$ cat config.mk
export PLATFORM = ihp-sg13g2
export DESIGN_NAME = collectible_pool
export DESIGN_NICKNAME = d
export VERILOG_FILES = /design/src/rtl/collectible_pool.sv
export SDC_FILE = /design/constraint.sdc
export NUM_CORES = 1
export LEC_CHECK = 0
export ABC_AREA = 1
export BUFFER_PORTS_ARGS = -buffer_cell sg13g2_buf_2
export CORE_MARGIN = 20
export CORE_UTILIZATION = 40
export DETAILED_ROUTE_END_ITERATION = 8
export PLACE_DENSITY = 0.68
export SYNTH_ARGS = -nofsm -noshare
export SYNTH_HDL_FRONTEND = slang
export SYNTH_SLANG_ARGS = --single-unit
$ cat constraint.sdc
create_clock -name clk -period 1.8 [get_ports clk]
set_input_delay 0.36 -clock clk [delete_from_list [all_inputs] [get_ports clk]]
set_output_delay 0.36 -clock clk [all_outputs]
set_load 0.01 [all_outputs]
$ cat src/rtl/collectible_pool.sv
// Multi-slot collectible controller: a shared spawn scheduler feeding NUM_SLOTS
// independent boxes that fly right-to-left along an up/down arc.
module collectible_pool #(
   parameter int unsigned NUM_SLOTS        = 4,
   parameter int unsigned BOX_WIDTH        = 30,
   parameter int unsigned BOX_HEIGHT       = 30,
   parameter int unsigned BOX_SPEED        = 6,
   parameter int unsigned X_START          = 640,
   parameter int unsigned Y_BASELINE       = 315,
   parameter int unsigned Y_INITIAL_OFFSET = 50,
   parameter int unsigned Y_STEP           = 3,
   parameter int unsigned SPAWN_GAP        = 20,
   parameter int unsigned MAX_HELD         = 3
) (
   input  logic                      clk,
   input  logic                      rst,
   input  logic                      game_en,
   input  logic [NUM_SLOTS-1:0]      caught,
   input  logic [9:0]                y_amplitude_in,
   input  logic [3:0]                held_count,
   output logic [10*NUM_SLOTS-1:0]   box_x_pos,
   output logic [10*NUM_SLOTS-1:0]   box_y_pos,
   output logic [9:0]                box_width,
   output logic [9:0]                box_height,
   output logic [NUM_SLOTS-1:0]      active,
   output logic                      spawn_pulse,
   output logic                      miss_pulse
);

   localparam int unsigned XW      = 10;
   localparam int unsigned YW      = 11;
   localparam int unsigned GW      = $clog2(SPAWN_GAP + 1);
   localparam int unsigned IW      = (NUM_SLOTS > 1) ? $clog2(NUM_SLOTS) : 1;
   localparam int unsigned Y_FLOOR = Y_BASELINE - BOX_HEIGHT;

   typedef enum logic [1:0] {
      S_IDLE = 2'd0,
      S_UP   = 2'd1,
      S_DOWN = 2'd2
   } slot_state_t;

   slot_state_t       state   [NUM_SLOTS];
   logic [XW-1:0]     x_q     [NUM_SLOTS];
   logic [YW-1:0]     y_off_q [NUM_SLOTS];
   logic [YW-1:0]     amp_q   [NUM_SLOTS];
   logic [GW-1:0]     gap_cnt;

   logic              grant_en;
   logic [IW-1:0]     grant_idx;
   logic              miss_any;

   // Lowest-index idle slot wins; only pre-edge idle slots are candidates.
   always_comb begin
      grant_en  = 1'b0;
      grant_idx = '0;
      if (gap_cnt == GW'(SPAWN_GAP) && held_count < 4'(MAX_HELD)) begin
         for (int i = 0; i < int'(NUM_SLOTS); i++) begin
            if (!grant_en && state[i] == S_IDLE) begin
               grant_en  = 1'b1;
               grant_idx = IW'(i);
            end
         end
      end
   end

   // Any flying, uncaught slot about to leave the left edge.
   always_comb begin
      miss_any = 1'b0;
      for (int i = 0; i < int'(NUM_SLOTS); i++) begin
         if (state[i] != S_IDLE && !caught[i] && x_q[i] < XW'(BOX_SPEED))
            miss_any = 1'b1;
      end
   end

   always_ff @(posedge clk) begin
      if (rst) begin
         for (int i = 0; i < int'(NUM_SLOTS); i++) begin
            state[i]   <= S_IDLE;
            x_q[i]     <= XW'(X_START);
            y_off_q[i] <= YW'(Y_INITIAL_OFFSET);
            amp_q[i]   <= '0;
         end
         active      <= '0;
         gap_cnt     <= '0;
         spawn_pulse <= 1'b0;
         miss_pulse  <= 1'b0;
      end else if (!game_en) begin
         spawn_pulse <= 1'b0;
         miss_pulse  <= 1'b0;
      end else begin
         spawn_pulse <= grant_en;
         miss_pulse  <= miss_any;

         if (grant_en)
            gap_cnt <= '0;
         else if (gap_cnt < GW'(SPAWN_GAP))
            gap_cnt <= gap_cnt + GW'(1);

         for (int i = 0; i < int'(NUM_SLOTS); i++) begin
            if (state[i] == S_IDLE) begin
               if (grant_en && grant_idx == IW'(i)) begin
                  state[i]   <= S_UP;
                  x_q[i]     <= XW'(X_START);
                  y_off_q[i] <= YW'(Y_INITIAL_OFFSET);
                  amp_q[i]   <= YW'(y_amplitude_in);
                  active[i]  <= 1'b1;
               end
            end else if (caught[i] || x_q[i] < XW'(BOX_SPEED)) begin
               // Catch or left-edge exit returns the slot to its idle position.
               state[i]   <= S_IDLE;
               x_q[i]     <= XW'(X_START);
               y_off_q[i] <= YW'(Y_INITIAL_OFFSET);
               active[i]  <= 1'b0;
            end else begin
               x_q[i] <= x_q[i] - XW'(BOX_SPEED);
               if (state[i] == S_UP) begin
                  if (y_off_q[i] < YW'(Y_INITIAL_OFFSET) + amp_q[i])
                     y_off_q[i] <= y_off_q[i] + YW'(Y_STEP);
                  else
                     state[i] <= S_DOWN;
               end else begin
                  y_off_q[i] <= (y_off_q[i] > YW'(Y_STEP)) ? y_off_q[i] - YW'(Y_STEP) : '0;
               end
            end
         end
      end
   end

   // Screen y measured down from the top; clamp when the arc rises above row 0.
   always_comb begin
      box_x_pos = '0;
      box_y_pos = '0;
      for (int i = 0; i < int'(NUM_SLOTS); i++) begin
         box_x_pos[i*10 +: 10] = x_q[i];
         if (y_off_q[i] > YW'(Y_FLOOR))
            box_y_pos[i*10 +: 10] = '0;
         else
            box_y_pos[i*10 +: 10] = XW'(YW'(Y_FLOOR) - y_off_q[i]);
      end
   end

   assign box_width  = 10'(BOX_WIDTH);
   assign box_height = 10'(BOX_HEIGHT);

endmodule

# Word-level counts from Yosys, hierarchy flattened

Memory sizes are Yosys's and may differ from the RTL's.
Index checks and enable logic that the tools add are counted.

Add/subtract/negate cells: 21
$mul: 0
Divide/modulo/power cells: 0
Magnitude comparators: 18
Equal/unequal tests: 12
Shift operators: 0
Mux-type cells: 224
Bitwise gates (word level): 45
Reductions and logical operators: 47

Operators by type and width:

| operator                                            | count |
|---|---|
| 2-to-1 mux 11 bit                                   | 20 |
| 2-to-1 mux 10 bit                                   | 20 |
| 2-to-1 mux 1 bit                                    | 167 |
| adder 11 x 2 -> 11 bit, second input constant       | 4 |
| adder 6 x 11 -> 11 bit, first input constant        | 4 |
| > comparator 11 x 2 -> 1 bit, second input constant | 4 |
| > comparator 11 x 9 -> 1 bit, second input constant | 4 |
| < comparator 11 bit                                 | 4 |
| bitwise OR 1 bit                                    | 44 |
| subtractor 11 x 2 -> 11 bit, second input constant  | 4 |
| < comparator 10 x 3 -> 1 bit, second input constant | 4 |
| subtractor 10 x 3 -> 10 bit, second input constant  | 4 |
| subtractor 9 x 10 -> 10 bit, first input constant   | 4 |
| 2-to-1 mux 2 bit                                    | 15 |
| nonzero test 2 bit                                  | 9 |
| logical AND 1 bit                                   | 16 |
| AND reduction 3 bit                                 | 4 |
| equality test 2 x 1 -> 1 bit, second input constant | 5 |
| zero test 2 bit                                     | 5 |
| 2-to-1 mux 5 bit                                    | 2 |
| != test 2 x 1 -> 1 bit, second input constant       | 4 |
| zero test 1 bit                                     | 7 |
| adder 5 x 1 -> 5 bit, second input constant         | 1 |
| equality test 5 bit, second input constant          | 1 |
| other kinds (7)                                     | 11 |

Bits in registers: 11
Latch bits: 0
RAM bits: 132
Memory bits (read-only): 0
Output and inout port bits: 106
Word-level logic and storage cells: 378
Memories kept: 4

Memories:

| memory  | words | width | read ports | clocked after Yosys merged registers in | write ports | RTL line | RTL |
|---|---|---|---|---|---|---|---|
| y_off_q | 4     | 11    | 4          | 0                                       | 4           | 44       | `logic [YW-1:0] y_off_q [NUM_SLOTS];` |
| amp_q   | 4     | 10    | 4          | 0                                       | 4           | 45       | `logic [YW-1:0] amp_q [NUM_SLOTS];` |
| x_q     | 4     | 10    | 4          | 0                                       | 4           | 43       | `logic [XW-1:0] x_q [NUM_SLOTS];` |
| state   | 4     | 2     | 4          | 0                                       | 4           | 42       | `slot_state_t state [NUM_SLOTS];` |

# Longest topological paths before layout

An unclocked memory read counts as a cell.

Word-level depth: 27
Mapped depth: 21

# Worst setup path after synthesis

No wires, ideal clock.

Path type: register to register
From: memory amp_q[2][1] in the netlist's numbering
To: memory y_off_q[2][0]
Arrival: 1.430 ns
Data required time: 1.680 ns
Path slack: 0.250 ns
Cell stages (with the launch flop): 17
Clock period less this slack: 1.550 ns
Cell sequence: dfrbpq_1 -> buf_8 -> nand3_1 -> nand3b_1 -> buf_2 -> nand3_1 -> nor2_2 -> xor2_1 -> nor2_1 -> a21oi_2 -> nand2_1 -> nand2_2 -> nand3_1 -> buf_4 -> buf_8 -> a21oi_1 -> nand2b_1

RTL lines:

| what               | RTL line |
|---|---|
| start: declaration | 45 |
| end: declaration   | 44 |

==> key figures <==
Run status
  – Status: finished, violations left
  – Violations in the final reports: fanout limit

Placed design
  – DP Cell Count: roughly 1.6k
  – HPWL after DPL: 27.5 mm
  – Port bufs: 98
  – Gpl congestion: 0.499

Die
  – Initial standard-cell utilization of the core: 0.409
  – Die X: 248 µm
  – Die Area: 0.0617 mm²
  – Die height: 248 µm
  – Core area: ~0.043 mm²
  – I/O pins: 127
  – Well Taps: 0
  – Row count: 54

Pwr
  – Clock network fraction of design power: 0.452
  – Peak VDD IR: roughly 6.7 mV
  – Pwr per Cell Area: 395 mW/mm²
  – Sw frac: 0.169
  – Leak: 1420 nW
  – Sequential group share of total power: 0.506
  – Psw: approximately 1.4 mW
  – Int Power: ~7 mW
  – Comb pwr share: 0.042

Global route
  – Total grt overflow: 0
  – GRT Overall Usage: 0.0747
  – Largest net degree at the start of global routing: 17
  – Initial antenna violation count: 0
  – First-pass GRT wire length: approximately 55 mm
  – Vias in the first global route: about 8.8k

Clock tree
  – Root buf cell: buf_8
  – Worst-path clk slew: 0.03 ns
  – Clock latency on the worst-skew pair: 0.37 ns
  – TritonCTS Buffers: 49
  – Clock Tree Buf Depth: 3
  – CTS sink cnt: 139
  – CTS tree: built
  – CTS H-tree depth: 5
  – CTS Hold Buffers Added: 0

Routing
  – Vias per std cell: 5.33
  – Drt first pass iters: 5
  – Via count: just over 9k
  – ANT nets after route: 0
  – Routed WL per cell: 20.8 µm
  – Drt drc: 0
  – DRT Wirelength: 35.6 mm
  – Initial drt markers: 510

Synth
  – Syn Area/Cell: 12.8 µm²
  – Seq/Total Area, Yosys: 0.392
  – Yosys reg bits: 139
  – Synthesized area: around 0.017 mm²
  – Top cells by count, synth: nand2_1 (268), nor2_1 (170), inv_1 (152), dfrbpq_1 (139), a21oi_1 (111)
  – Cells after synthesis: 1359
  – Predominant post-synthesis flop cell: dfrbpq_1
  – Synth unique cells: 35
  – Synth area leaders: dfrbpq_1 (39%), nand2_1 (11%), nor2_1 (7.1%)
  – Top-area cell type share of the netlist area: 0.392
  – Most frequent cell after synthesis: nand2_1
  – Synth warn: 1
  – Post-synth top area cell: dfrbpq_1

STA
  – Relative slew slack: 0.877
  – RSZ-0062 raised after global routing: yes
  – Final cycle utilization of the critical path: 0.977
  – Final max-slew violation count: 0
  – Final Hold Vio Count: 0
  – Actual slew at the worst max-slew pin: 0.309 ns
  – Max-fanout violation count: 1
  – Final setup viols: 0
  – Worst Clk Skew: 0.00525 ns
  – Worst hold slack: 0.276 ns
  – Max Fclk: 0.568 GHz
  – TNS Setup: 0 ns
  – Fin crit period: 1.76 ns

Layout
  – # diodes: 0
  – Final net count: around 1.7k
  – Final cell count without fillers: 1713
  – Area added between synthesis and finish: 22.6%
  – Layout cell share with drive strength beyond 1: 0.182

Critical path
  – Worst Setup SP: amp_q[2][1]
  – R2r setup slk: about 0.041 ns
  – Critical path type: register to register
  – Crit path DAT: between 2 and 2.5 ns
  – Critical R2R Launch: amp_q[2][1]
  – CP Launch Type: register
  – Critical Path Fanout Max: 7
  – Cell count of the worst reg-to-reg path: 14
  – Crit path to: y_off_q[2][0]
  – Crit. End Element: register
  – Reg-to-Reg End: y_off_q[2][0]
  – Worst endpoint required time: 2.05 ns

Job
  – Max Cap Viol: 0

Min path
  – Worst min path class: primary input to register
-- power groups by stage --
stage	registers (mW)	logic [mW]	clock network, mW
after floorplan	4.30	0.203	0
after global placement	4.29	0.338	0
after detailed placement	4.30	0.343	0
after CTS	4.26	0.345	3.86
after global routing	4.27	0.400	4.00
final	4.26	0.354	3.80
-- cells by family (layout without fill, tap and decap cells) --
logic type	Yosys count	in the layout	share of synthesized area
simple gates	667	667	0.312
buf+inv	258	447	0.114
compound gates	220	220	0.120
flops	139	139	0.392
xor+xnor	73	73	0.0609
other cells	2	167	0.000835
-- metal layers --
metal   GRT usage  vias up  routed length [µm]
Metal1          -     4935                   -
Metal3      0.111      191               14400
Metal4    0.00114        0                 980
Metal2      0.197     4011               20200
Metal5          0        -                   0
-- state kept, by name, indices dropped and copies added (netlist names) --
register     flops
y_off_q         44
amp_q           40
x_q             36
state            8
gap_cnt          5
active           4
miss_pulse       1
spawn_pulse      1
-- final cells by class --
type | count | area, µm²
clock buffers | 49 | 1500
clock inverters | 11 | 59.9
fillers | 2575 | 21200
inverters | 169 | 987
multi-input cells | 960 | 8830
flip-flops and latches | 139 | 6840
tie cells | 167 | 1210
repair buffers | 218 | 1900
-- cell usage in the layout, fill, tap and decap left out, drive strengths merged --
cell	instances
nor2b	31
nand4	20
a21o	6
dfrbpq	139
tiehi	147
xnor2	67
o21ai	78
buf	267
and2	4
a21oi	113
a221oi	3
nor3	41
nand3b	3
nand2b	38
nand2	280
inv	180
a22oi	20
nand3	54
nor2	186
and3	3
nor4	5
tielo	20
xor2	6
or2	2
-- how the worst min path moves through the flow --
stage                 from     endpoint  slack [ns]  depth (start not counted)
2_1_floorplan  amp_q[0][4]  amp_q[0][4]        0.27                          2
3_3_place_gp   amp_q[3][5]  amp_q[3][5]        0.28                          2
3_5_place_dp   amp_q[2][8]  amp_q[2][8]        0.29                          2
4_1_cts          caught[3]    active[3]        0.26                          4
5_1_grt          caught[3]    active[3]        0.26                          4
6_report         caught[3]    active[3]        0.28                          4
-- critical path: stages (launching register included) --
cell and delay, ns:
dfrbpq_2 0.22, nand3_1 0.13, nand3b_1 0.11, nand3_1 0.18
nor2_2 0.11, xor2_1 0.14, nor2_1 0.07, a21oi_2 0.07
nand2_2 0.06, nand2_2 0.03, nand3_1 0.15, buf_2 0.16
buf_1 0.09, a21oi_2 0.05, nand2b_1 0.07
-- through the flow --
step | setup slack, ns | instance area, µm² | util | power (mW)
after global routing | -0.0794 | 21300 | 0.501 | 8.67
final | 0.0408 | 21300 | 0.501 | 8.42
after floorplan | 0.250 | 18600 | - | 4.50
after detailed placement | -0.0112 | 19100 | 0.448 | 4.64
after CTS | 0.00304 | 20800 | 0.488 | 8.46
after global placement | 0.0404 | 19100 | 0.448 | 4.63
-- what timing repair did --
action / 4_1_cts / 5_1_grt
endpoints found under the setup margin: 32 / 77
pin swaps: 6 / 21
setup buffers: 10 / 30
resized for setup: 27 / 73
Note: power is estimated with default switching activity, not from simulation.
